--- src/rtl/hqm_reset_pwr_responder.sv ---
// HQM core-domain power/reset responder: sequences isolation, clock enable, fuse pull and
// core reset release for power-up, warm reset and power-down, with 4-phase acks to the agent.
module hqm_reset_pwr_responder #(
    parameter int RST_HOLD_CYC = 16,
    parameter int FUSE_TMO_CYC = 1024,
    parameter int CNT_W        = 11
) (
    input  logic       side_clk,
    input  logic       side_rst_b,
    input  logic       pwr_on_req,
    output logic       pwr_on_ack,
    input  logic       warm_rst_req,
    output logic       warm_rst_ack,
    input  logic       fuse_bypass,
    output logic       fuse_pull_req,
    input  logic       fuse_pull_ack,
    output logic       quiesce_req,
    input  logic       quiesce_ack,
    output logic       core_rst_b,
    output logic       core_clk_en,
    output logic       iso_en,
    output logic       fuse_err,
    output logic [2:0] state
);

    typedef enum logic [2:0] {
        OFF       = 3'd0,
        FUSE      = 3'd1,
        RST_HOLD  = 3'd2,
        ACTIVE    = 3'd3,
        WARM_QSC  = 3'd4,
        WARM_HOLD = 3'd5,
        DOWN_QSC  = 3'd6
    } state_t;

    localparam logic [CNT_W-1:0] HOLD_LAST = CNT_W'(RST_HOLD_CYC - 1);
    localparam logic [CNT_W-1:0] FUSE_LAST = CNT_W'(FUSE_TMO_CYC - 1);
    localparam logic [CNT_W-1:0] CNT_MAX   = '1;

    state_t           st;
    logic [CNT_W-1:0] cnt;
    logic             drop;

    assign state = st;

    // Power removed while still bringing up, or in the middle of a warm reset.
    assign drop = !pwr_on_req &&
                  (st == FUSE || st == RST_HOLD || st == WARM_QSC || st == WARM_HOLD);

    always_ff @(posedge side_clk or negedge side_rst_b) begin
        if (!side_rst_b) begin
            st            <= OFF;
            cnt           <= '0;
            pwr_on_ack    <= 1'b0;
            warm_rst_ack  <= 1'b0;
            fuse_pull_req <= 1'b0;
            quiesce_req   <= 1'b0;
            core_rst_b    <= 1'b0;
            core_clk_en   <= 1'b0;
            iso_en        <= 1'b1;
            fuse_err      <= 1'b0;
        end else begin
            // Counter saturates; every state transition below clears it.
            if (cnt != CNT_MAX) cnt <= cnt + CNT_W'(1);
            if (!warm_rst_req) warm_rst_ack <= 1'b0;

            if (drop) begin
                st            <= OFF;
                cnt           <= '0;
                fuse_pull_req <= 1'b0;
                quiesce_req   <= 1'b0;
                core_rst_b    <= 1'b0;
                core_clk_en   <= 1'b0;
                iso_en        <= 1'b1;
                pwr_on_ack    <= 1'b0;
                warm_rst_ack  <= 1'b0;
            end else begin
                unique case (st)
                    OFF: begin
                        if (pwr_on_req && !pwr_on_ack) begin
                            iso_en      <= 1'b0;
                            core_clk_en <= 1'b1;
                            cnt         <= '0;
                            if (fuse_bypass) begin
                                st <= RST_HOLD;
                            end else begin
                                st            <= FUSE;
                                fuse_pull_req <= 1'b1;
                            end
                        end
                    end
                    FUSE: begin
                        // A late ack on the timeout cycle still counts as success.
                        if (fuse_pull_ack || cnt == FUSE_LAST) begin
                            fuse_pull_req <= 1'b0;
                            cnt           <= '0;
                            st            <= RST_HOLD;
                            if (!fuse_pull_ack) fuse_err <= 1'b1;
                        end
                    end
                    RST_HOLD: begin
                        if (cnt == HOLD_LAST) begin
                            core_rst_b <= 1'b1;
                            pwr_on_ack <= 1'b1;
                            cnt        <= '0;
                            st         <= ACTIVE;
                        end
                    end
                    ACTIVE: begin
                        if (!pwr_on_req) begin
                            quiesce_req <= 1'b1;
                            cnt         <= '0;
                            st          <= DOWN_QSC;
                        end else if (warm_rst_req && !warm_rst_ack) begin
                            quiesce_req <= 1'b1;
                            cnt         <= '0;
                            st          <= WARM_QSC;
                        end
                    end
                    WARM_QSC: begin
                        if (quiesce_ack) begin
                            quiesce_req <= 1'b0;
                            core_rst_b  <= 1'b0;
                            cnt         <= '0;
                            st          <= WARM_HOLD;
                        end
                    end
                    WARM_HOLD: begin
                        if (cnt == HOLD_LAST) begin
                            core_rst_b   <= 1'b1;
                            warm_rst_ack <= 1'b1;
                            cnt          <= '0;
                            st           <= ACTIVE;
                        end
                    end
                    DOWN_QSC: begin
                        if (quiesce_ack) begin
                            quiesce_req <= 1'b0;
                            core_rst_b  <= 1'b0;
                            core_clk_en <= 1'b0;
                            iso_en      <= 1'b1;
                            pwr_on_ack  <= 1'b0;
                            cnt         <= '0;
                            st          <= OFF;
                        end
                    end
                    default: st <= OFF;
                endcase
            end
        end
    end

endmodule

--- config.mk ---
export PLATFORM = ihp-sg13g2
export DESIGN_NAME = hqm_reset_pwr_responder
export DESIGN_NICKNAME = d
export VERILOG_FILES = /design/src/rtl/hqm_reset_pwr_responder.sv
export SDC_FILE = /design/constraint.sdc
export NUM_CORES = 1
export LEC_CHECK = 0
export ABC_AREA = 1
export BUFFER_PORTS_ARGS = -buffer_cell sg13g2_buf_4
export CAP_MARGIN = 20
export CORE_MARGIN = 20
export CORE_UTILIZATION = 40
export CTS_CLUSTER_DIAMETER = 40
export CTS_CLUSTER_SIZE = 6
export DETAILED_ROUTE_END_ITERATION = 10
export HOLD_SLACK_MARGIN = 0.02
export PLACE_DENSITY = 0.68
export SYNTH_ARGS = -nofsm -noshare
export SYNTH_HDL_FRONTEND = slang
export SYNTH_SLANG_ARGS = --single-unit
--- constraint.sdc ---
create_clock -name side_clk -period 1.5 [get_ports side_clk]
set_input_delay 0 -clock side_clk [delete_from_list [all_inputs] [get_ports side_clk]]
set_output_delay 0 -clock side_clk [all_outputs]
set_load 0.005 [all_outputs]
==> results of run 1 <==
==> logic make-up after synthesis <==
logic type	after synthesis	share of synthesized area, %
compound gates	30	12.6
xor+xnor	2	1.29
buf+inv	28	6.93
flops	22	47.9
simple gates	83	31.3
==> layout by cell type, fill, tap and decap left out <==
| master | count |
|---|---|
| a21o_1 | 3 |
| a21oi_1 | 11 |
| a21oi_2 | 1 |
| a22oi_1 | 1 |
| and2_1 | 1 |
| buf_1 | 11 |
| buf_2 | 2 |
| buf_4 | 22 |
| dfrbpq_1 | 20 |
| dfrbpq_2 | 2 |
| dlygate4sd3_1 | 2 |
| inv_1 | 29 |
| nand2_1 | 22 |
| nand2_2 | 3 |
| nand2b_1 | 3 |
| nand3_1 | 11 |
| nand4_1 | 3 |
| nor2_1 | 18 |
| nor2_2 | 2 |
| nor2b_1 | 13 |
| nor3_1 | 4 |
| nor3_2 | 2 |
| nor4_1 | 1 |
| o21ai_1 | 14 |
| xnor2_1 | 2 |
==> repair_timing <==
| item | in CTS | in global routing |
|---|---|---|
| setup endpoints to repair | 3 | 15 |
| setup buffers | 0 | 4 |
| pin swaps | 0 | 2 |
| endpoints found under the hold margin | 5 | 0 |
| hold buffers | 2 | 0 |
| gates resized for setup | 1 | 4 |
==> layout make-up <==
| type | instances | area [um2] | area share [%] |
|---|---|---|---|
| repair buffers | 32 | 377 | 13.9 |
| clock inverters | 2 | 10.9 | 0.400 |
| inverters | 27 | 147 | 5.40 |
| clock buffers | 5 | 72.6 | 2.67 |
| flip-flops and latches | 22 | 1080 | 39.8 |
| multi-input cells | 115 | 1030 | 37.9 |
==> state kept, by name, indices dropped and copies added, names as in the netlist <==
name and count:
iso_en 1, state 3, fuse_pull_req 1, pwr_on_ack 1, fuse_err 1, core_clk_en 1, quiesce_req 1, cnt 11
core_rst_b 1, warm_rst_ack 1
==> where the power goes <==
group	switching, mW	internal [mW]
combinational	0.378	0.295
sequential	0.0636	0.978
clock	0.132	0.127
==> routing by layer <==
metal | up-vias | global-route usage [%] | wire [um]
Metal2 | 513 | 11.5 | 2040
Metal1 | 629 | - | -
Metal3 | 24 | 6.82 | 1790
Metal5 | - | 0 | 12
Metal4 | 2 | 0 | 108
==> synthesized netlist by cell type <==
cell / n / share of area [%]
a21o_1: 3 / 1.7
a21oi_1: 12 / 4.8
a22oi_1: 1 / 0.48
and2_1: 1 / 0.40
buf_2: 1 / 0.40
dfrbpq_1: 22 / 48
inv_1: 27 / 6.5
nand2_1: 22 / 7.1
nand2_2: 3 / 1.5
nand2b_1: 3 / 1.2
nand3_1: 11 / 4.4
nand4_1: 3 / 1.5
nor2_1: 20 / 6.4
nor2b_1: 13 / 5.2
nor3_1: 4 / 1.6
nor3_2: 2 / 1.5
nor4_1: 1 / 0.48
o21ai_1: 14 / 5.6
xnor2_1: 2 / 1.3
==> stage by stage <==
stage	TNS (ps)	cells	power [mW]
final	0	203	1.97
after global placement	0	190	1.69
after floorplan	0	165	1.44
after global routing	-117	203	2.11
after CTS	0	199	1.97
after detailed placement	-10.0	190	1.70
==> tightest hold or removal path, delay by kind of cell <==
kind	cells	cell delay, ps
buf+inv	1	70
simple gates	3	150
==> worst min path at each step <==
| stage | from | to | slack, ps | depth (start not counted) |
|---|---|---|---|---|
| floorplan | side_rst_b | cnt[0] | 100 | 0 |
| global placement | warm_rst_req | warm_rst_ack | 190 | 3 |
| detailed placement | warm_rst_req | warm_rst_ack | 190 | 3 |
| CTS | fuse_bypass | fuse_pull_req | 60 | 4 |
| global route | fuse_bypass | fuse_pull_req | 80 | 4 |
| finish | fuse_bypass | fuse_pull_req | 60 | 4 |
==> flow_metrics.env, run 1 <==
export IMPL_grt_pass1_vias=1166
export IMPL_drv_fanout=0
export IMPL_cp_num_cells=9
export IMPL_finalCriticalPeriod_ps=1390
export IMPL_drive_gt1_share_pct=16.7
export IMPL_cts_tree="built"
export IMPL_critPathCapture="state[2]"
export IMPL_wirelength_mm=3.95
export IMPL_core_area_um2=5340
export IMPL_max_stage_delay_ps=210
export IMPL_dpl_hpwl_mm=3.08
export IMPL_vias=1168
export IMPL_vdd_drop_max_v=0.00554
export IMPL_setup_ws_ps=107
export IMPL_rrSetupSlack_ps=110
export IMPL_setup_viol=0
export IMPL_syn_inst=165
export IMPL_overflow=0
export IMPL_hold_path_class="in2reg"
export IMPL_worst_pin_slew_ps=248
export IMPL_fill_cells=323
export IMPL_synth_cell_type_count=19
export IMPL_fin_crit_sh_pct=92.9
export IMPL_final_nets=210
export IMPL_maxCapViolations=0
export IMPL_crit_type="reg2reg"
export IMPL_crit_path_end_kind="flop"
export IMPL_io_pins=18
export IMPL_syn_avg_cell_area_um2=13.6
export IMPL_start_kind="flop"
export IMPL_crit_chain="nand2_2 > nor3_2 > nand4_1 > nor3_2 > nand3_1 > buf_1 > nand2_1 > nand2_2 > o21ai_1"
export IMPL_power_leakage_nw=176
export IMPL_powerDensity_nw_per_um2=726
export IMPL_cp_top_family="simple AND/OR/NAND/NOR gates"
export IMPL_reg2reg_to="state[2]"
export IMPL_ant_nets=0
export IMPL_cp_startpoint="cnt[0]"
export IMPL_grt_max_degree=9
export IMPL_grt_pass1_wl_mm=6.48
export IMPL_whs_ps=56.4
export IMPL_initial_core_util_pct=42.1
export IMPL_antenna_found_initial=0
export IMPL_num_rows=19
export IMPL_yosysWarnings=1
export IMPL_die_area_um2=13200
export IMPL_slowest_stage="dfrbpq_1"
export IMPL_drt_iter0_markers=60
export IMPL_syn_cell_area_um2=2250
export IMPL_cts_buffer_depth=2
export IMPL_fmax_mhz=718
export IMPL_crit_fanout=6
export IMPL_place_gp_congestion=0.473
export IMPL_clk_latency_ps=190
export IMPL_crit_arrival_ps=1460
export IMPL_cp_num_buf_inv=1
export IMPL_hold_viol=0
export IMPL_slew_viol_final=0
export IMPL_vias_per_cell=5.75
export IMPL_clock_sinks=22
export IMPL_slew_headroom_pct=90.1
export IMPL_synth_ff_latch_count=22
export IMPL_stdcell_area_um2=2720
export IMPL_tritoncts_num_buffers=5
export IMPL_status="finished clean"
export IMPL_dr_pass1_iters=4
export IMPL_die_y_um=115
export IMPL_clock_root_buffer="buf_4"
export IMPL_syn_num_nets=172
export IMPL_fin_skew_ps=9.43
export IMPL_drc_errors=0
export IMPL_rr_worst_depth=9
export IMPL_die_w_um=115
export IMPL_area_delta_synth_final_pct=20.8
export IMPL_crit_required_ps=1560
export IMPL_h_tree_depth=2
export IMPL_grt_util_all_layers_pct=4.43
export IMPL_r2r_start="cnt[0]"
export IMPL_synth_seq_area_share_pct=47.9
export IMPL_clkTransAtPathRegs_ps=50
export IMPL_final_util_pct=50.9
export IMPL_tap_cells=0
export IMPL_placed_area_um2=2560
export IMPL_port_buffers=17
export IMPL_routedWlPerCell_um=19.5
export IMPL_antennaDiodeCount=0
export IMPL_dp_slack_ps=-9.37
Power figures use the tool's default switching activity.
==> run 2: changes to the inputs <==
--- a/config.mk
+++ b/config.mk
@@ -13,7 +13,9 @@
 export CTS_CLUSTER_DIAMETER = 40
 export CTS_CLUSTER_SIZE = 6
 export DETAILED_ROUTE_END_ITERATION = 10
+export GPL_ROUTABILITY_DRIVEN = 0
 export HOLD_SLACK_MARGIN = 0.02
+export MAX_ROUTING_LAYER = Metal4
 export PLACE_DENSITY = 0.68
 export SYNTH_ARGS = -nofsm -noshare
 export SYNTH_HDL_FRONTEND = slang
==> flow_metrics.env, run 2 (synthesized netlist as in run 1, its figures left out) <==
export IMPL_multiInputGateArea_um2=1030
export IMPL_worst_pin_slew_ps=250
export IMPL_start_kind="flop"
export IMPL_powerDensity_nw_per_um2=726
export IMPL_die_y_um=115
export IMPL_crit_arrival_ps=1460
export IMPL_grt_max_degree=9
export IMPL_tap_cells=0
export IMPL_grt_util_all_layers_pct=6.17
export IMPL_slew_headroom_pct=90.0
export IMPL_grt_pass1_vias=1186
export IMPL_drv_fanout=0
export IMPL_grt_busiest_layer="Metal2"
export IMPL_regArea_um2=1080
export IMPL_fill_cells=323
export IMPL_vias=1147
export IMPL_layout_commonest_cell="inv_1"
export IMPL_hold_path_class="in2reg"
export IMPL_drc_errors=0
export IMPL_rrSetupSlack_ps=110
export IMPL_port_buffers=17
export IMPL_cts_tree="built"
export IMPL_antenna_found_initial=0
export IMPL_dpl_cell_count=190
export IMPL_largest_register_ffs=11
export IMPL_io_pins=18
export IMPL_fin_skew_ps=9.36
export IMPL_max_stage_delay_ps=210
export IMPL_vdd_drop_max_v=0.00553
export IMPL_final_cell_mix="inv_1 (29), nand2_1 (22), buf_4 (22)"
export IMPL_clkTransAtPathRegs_ps=50
export IMPL_cp_num_buf_inv=1
export IMPL_crit_required_ps=1560
export IMPL_status="finished clean"
export IMPL_crit_path_end_kind="flop"
export IMPL_grt_pass1_wl_mm=6.47
export IMPL_clock_root_buffer="buf_4"
export IMPL_drt_iter0_markers=74
export IMPL_stdcell_area_um2=2720
export IMPL_vias_per_cell=5.65
export IMPL_die_w_um=115
export IMPL_antennaDiodeCount=0
export IMPL_slew_viol_final=0
export IMPL_power_leakage_nw=176
export IMPL_crit_type="reg2reg"
export IMPL_drive_gt1_share_pct=16.7
export IMPL_setup_viol=0
export IMPL_maxCapViolations=0
export IMPL_top_register="cnt"
export IMPL_cp_top_family="simple AND/OR/NAND/NOR gates"
export IMPL_placed_area_um2=2560
export IMPL_stdcell_count=203
export IMPL_die_area_um2=13200
export IMPL_h_tree_depth=2
export IMPL_overflow=0
export IMPL_dr_pass1_iters=5
export IMPL_final_nets=210
export IMPL_area_delta_synth_final_pct=20.8
export IMPL_tritoncts_num_buffers=5
export IMPL_initial_core_util_pct=42.1
export IMPL_hold_viol=0
export IMPL_wirelength_mm=3.97
export IMPL_num_rows=19
export IMPL_fmax_mhz=718
export IMPL_cts_buffer_depth=2
export IMPL_core_area_um2=5340
export IMPL_use_metal2_pct=11.5
export IMPL_crit_fanout=6
export IMPL_fin_crit_sh_pct=92.8
export IMPL_clk_latency_ps=200
export IMPL_ant_nets=0
export IMPL_clock_sinks=22
export IMPL_power_mw=1.97
export IMPL_use_metal4_pct=0
export IMPL_crit_chain="nand2_2 > nor3_2 > nand4_1 > nor3_2 > nand3_1 > buf_1 > nand2_1 > nand2_2 > o21ai_1"
export IMPL_use_metal3_pct=6.85
export IMPL_finalCriticalPeriod_ps=1390
export IMPL_routedWlPerCell_um=19.5
export IMPL_slowest_stage="dfrbpq_1"
export IMPL_dpl_hpwl_mm=3.08
## run 2: path summary, 6_finish.rpt
| kind | start | to | depth (start not counted) |
|---|---|---|---|
| worst max-delay path | cnt[0] | state[2] | 9 |
| worst min-delay path | fuse_bypass | fuse_pull_req | 4 |
| worst max register to register | cnt[0] | state[2] | 9 |
| worst min register to register | fuse_err | fuse_err | 1 |
| max in group asynchronous | side_rst_b | cnt[4] | 3 |
| min in group asynchronous | side_rst_b | cnt[6] | 2 |
## run 2: area by class of cell
| class | instances | area share, % |
|---|---|---|
| clock inverters | 2 | 0.400 |
| clock buffers | 5 | 2.67 |
| flip-flops and latches | 22 | 39.8 |
| inverters | 27 | 5.40 |
| repair buffers | 32 | 13.9 |
| multi-input cells | 115 | 37.9 |
## run 2: repair_timing
item,4_1_cts,5_1_grt
resized for setup,1,4
endpoints found under the setup margin,3,15
pin swaps,0,2
endpoints found under the hold margin,5,0
hold buffers,2,0
setup buffers,0,4
## run 2: tightest hold or removal path, stage by stage
cell and delay [ps]:
buf_4 70, nor2_1 50, nand4_1 50, nand2_1 50
## run 2: through the flow
stage	utilization [%]	setup TNS (ps)	hold slack, ps	worst slack [ps]
detailed placement	47.9	-10.0	188	-9.37
CTS	50.2	0	55.6	54.9
global route	50.9	-117	83.3	-18.1
global placement	47.9	0	190	63.7
finish	50.9	0	56.6	107
floorplan	-	0	97.0	212
## run 2: where the power goes
part / total (mW) / internal, mW / switching, mW
registers: 1.04 / 0.978 / 0.0643
clock network: 0.259 / 0.127 / 0.132
logic: 0.673 / 0.295 / 0.378
## run 2: per-layer routing
metal | up-vias | routed length, um
Metal1 | 626 | -
Metal2 | 500 | 2050
Metal3 | 21 | 1830
Metal4 | 0 | 93
Metal5 | - | 0
==> run 3: changes to the inputs <==
--- a/config.mk
+++ b/config.mk
@@ -6,17 +6,17 @@
 export NUM_CORES = 1
 export LEC_CHECK = 0
 export ABC_AREA = 1
-export BUFFER_PORTS_ARGS = -buffer_cell sg13g2_buf_4
 export CAP_MARGIN = 20
 export CORE_MARGIN = 20
 export CORE_UTILIZATION = 40
 export CTS_CLUSTER_DIAMETER = 40
 export CTS_CLUSTER_SIZE = 6
 export DETAILED_ROUTE_END_ITERATION = 10
+export DONT_BUFFER_PORTS = 1
 export GPL_ROUTABILITY_DRIVEN = 0
 export HOLD_SLACK_MARGIN = 0.02
 export MAX_ROUTING_LAYER = Metal4
-export PLACE_DENSITY = 0.68
+export PLACE_DENSITY = 0.64
 export SYNTH_ARGS = -nofsm -noshare
 export SYNTH_HDL_FRONTEND = slang
 export SYNTH_SLANG_ARGS = --single-unit
==> flow_metrics.env, run 3 (synthesized netlist as in run 1, its figures left out) <==
export IMPL_hold_viol=0
export IMPL_maxCapViolations=0
export IMPL_setup_ws_ps=133
export IMPL_r2r_start="cnt[0]"
export IMPL_ant_nets=0
export IMPL_stdcell_count=185
export IMPL_core_area_um2=5340
export IMPL_reg2reg_to="cnt[10]"
export IMPL_stdcell_area_um2=2490
export IMPL_hold_depth=2
export IMPL_overflow=0
export IMPL_h_tree_depth=2
export IMPL_slew_headroom_pct=89.0
export IMPL_whs_ps=34.6
export IMPL_hold_path_class="in2reg"
export IMPL_dr_pass1_iters=4
export IMPL_start_kind="flop"
export IMPL_clkTransAtPathRegs_ps=40
export IMPL_crit_path_end_kind="flop"
export IMPL_vias_per_cell=6.08
export IMPL_finalCriticalPeriod_ps=1370
export IMPL_num_rows=19
export IMPL_setup_viol=0
export IMPL_dpl_hpwl_mm=2.97
export IMPL_grt_max_degree=23
export IMPL_rr_worst_depth=10
export IMPL_final_cell_mix="inv_1 (29), nand2_1 (22), dfrbpq_1 (20)"
export IMPL_final_util_pct=46.6
export IMPL_routedWlPerCell_um=21.0
export IMPL_vias=1124
export IMPL_powerDensity_nw_per_um2=747
export IMPL_port_buffers=0
export IMPL_die_w_um=115
export IMPL_initial_core_util_pct=42.1
export IMPL_crit_type="reg2reg"
export IMPL_min_from="pwr_on_req"
export IMPL_die_y_um=115
export IMPL_grt_pass1_vias=1135
export IMPL_regArea_um2=1080
export IMPL_setup_tns_ps=0
export IMPL_largest_register_ffs=11
export IMPL_antennaDiodeCount=0
export IMPL_die_area_um2=13200
export IMPL_top_register="cnt"
export IMPL_wirelength_mm=3.89
export IMPL_cp_startpoint="cnt[0]"
export IMPL_status="finished clean"
export IMPL_grt_pass1_wl_mm=6.33
export IMPL_clock_sinks=22
export IMPL_tritoncts_num_buffers=5
export IMPL_power_leakage_nw=186
export IMPL_fin_crit_sh_pct=91.1
export IMPL_crit_arrival_ps=1440
export IMPL_final_nets=192
export IMPL_cts_buffer_depth=2
export IMPL_dp_slack_ps=6.45
export IMPL_worst_pin_slew_ps=275
export IMPL_grt_util_all_layers_pct=6.15
export IMPL_cts_tree="built"
export IMPL_area_delta_synth_final_pct=10.5
export IMPL_fill_cells=342
export IMPL_vdd_drop_max_v=0.00708
export IMPL_rrSetupSlack_ps=130
export IMPL_layout_commonest_cell="inv_1"
export IMPL_crit_required_ps=1580
export IMPL_antenna_found_initial=0
export IMPL_dpl_cell_count=170
export IMPL_slew_viol_final=0
export IMPL_tap_cells=0
export IMPL_fmax_mhz=732
export IMPL_power_mw=1.86
export IMPL_multiInputGateArea_um2=1030
export IMPL_clock_root_buffer="buf_4"
export IMPL_crit_fanout=7
export IMPL_clk_latency_ps=190
export IMPL_fin_skew_ps=2.14
export IMPL_io_pins=18
export IMPL_hold_end="fuse_err"
export IMPL_drive_gt1_share_pct=8.65
export IMPL_placed_area_um2=2290
export IMPL_drt_iter0_markers=36
export IMPL_drv_fanout=0
export IMPL_drc_errors=0
[run 3: cell count changes in the layout (fill, tap and decap cells not counted)]
cell,change
buf_4,-16
buf_1,-2
dlygate4sd3_1,+2
buf_2,-2
[run 3: worst max path at each step]
| stage | end | depth (start not counted) |
|---|---|---|
| floorplan | cnt[0] | 9 |
| finish | cnt[10] | 10 |
| CTS | state[2] | 10 |
| global placement | state[1] | 10 |
| global route | state[1] | 10 |
| detailed placement | state[2] | 10 |
[run 3: routing by layer]
metal / vias to the layer above / GRT usage, % / wire length (um)
Metal5: - / - / 0
Metal4: 0 / 0 / 134
Metal3: 35 / 7.24 / 1740
Metal1: 590 / - / -
Metal2: 499 / 10.9 / 2010
[run 3: final cells by class]
| cell class | count | share of cell area, % |
|---|---|---|
| clock buffer | 5 | 2.92 |
| clock inverter | 2 | 0.438 |
| inverter | 27 | 5.91 |
| multi-input combinational | 115 | 41.4 |
| sequential | 22 | 43.5 |
| timing repair buffer | 14 | 5.84 |
[run 3: where the power goes]
group          total [mW]  internal (mW)  switching, mW
clock network       0.252          0.127          0.125
logic               0.555          0.202          0.353
registers            1.05          0.979         0.0723
total                1.86           1.31          0.550
[run 3: worst max-delay path, stage by stage (launching register included)]
cell      delay, ps
dfrbpq_1        210
nand2_2          80
nor3_2           80
nand4_1         190
nor3_2          140
nand3_1         120
nand2_1          60
nand3_1         100
nand2_2         100
buf_1           120
nor2b_1          40
[run 3: what timing repair did]
item | in CTS | in global routing
hold buffers | 4 | 0
gates resized for setup | 1 | 4
setup buffers | 0 | 1
setup endpoints to repair | 3 | 10
pin swaps | 0 | 1
hold endpoints to repair | 24 | 0
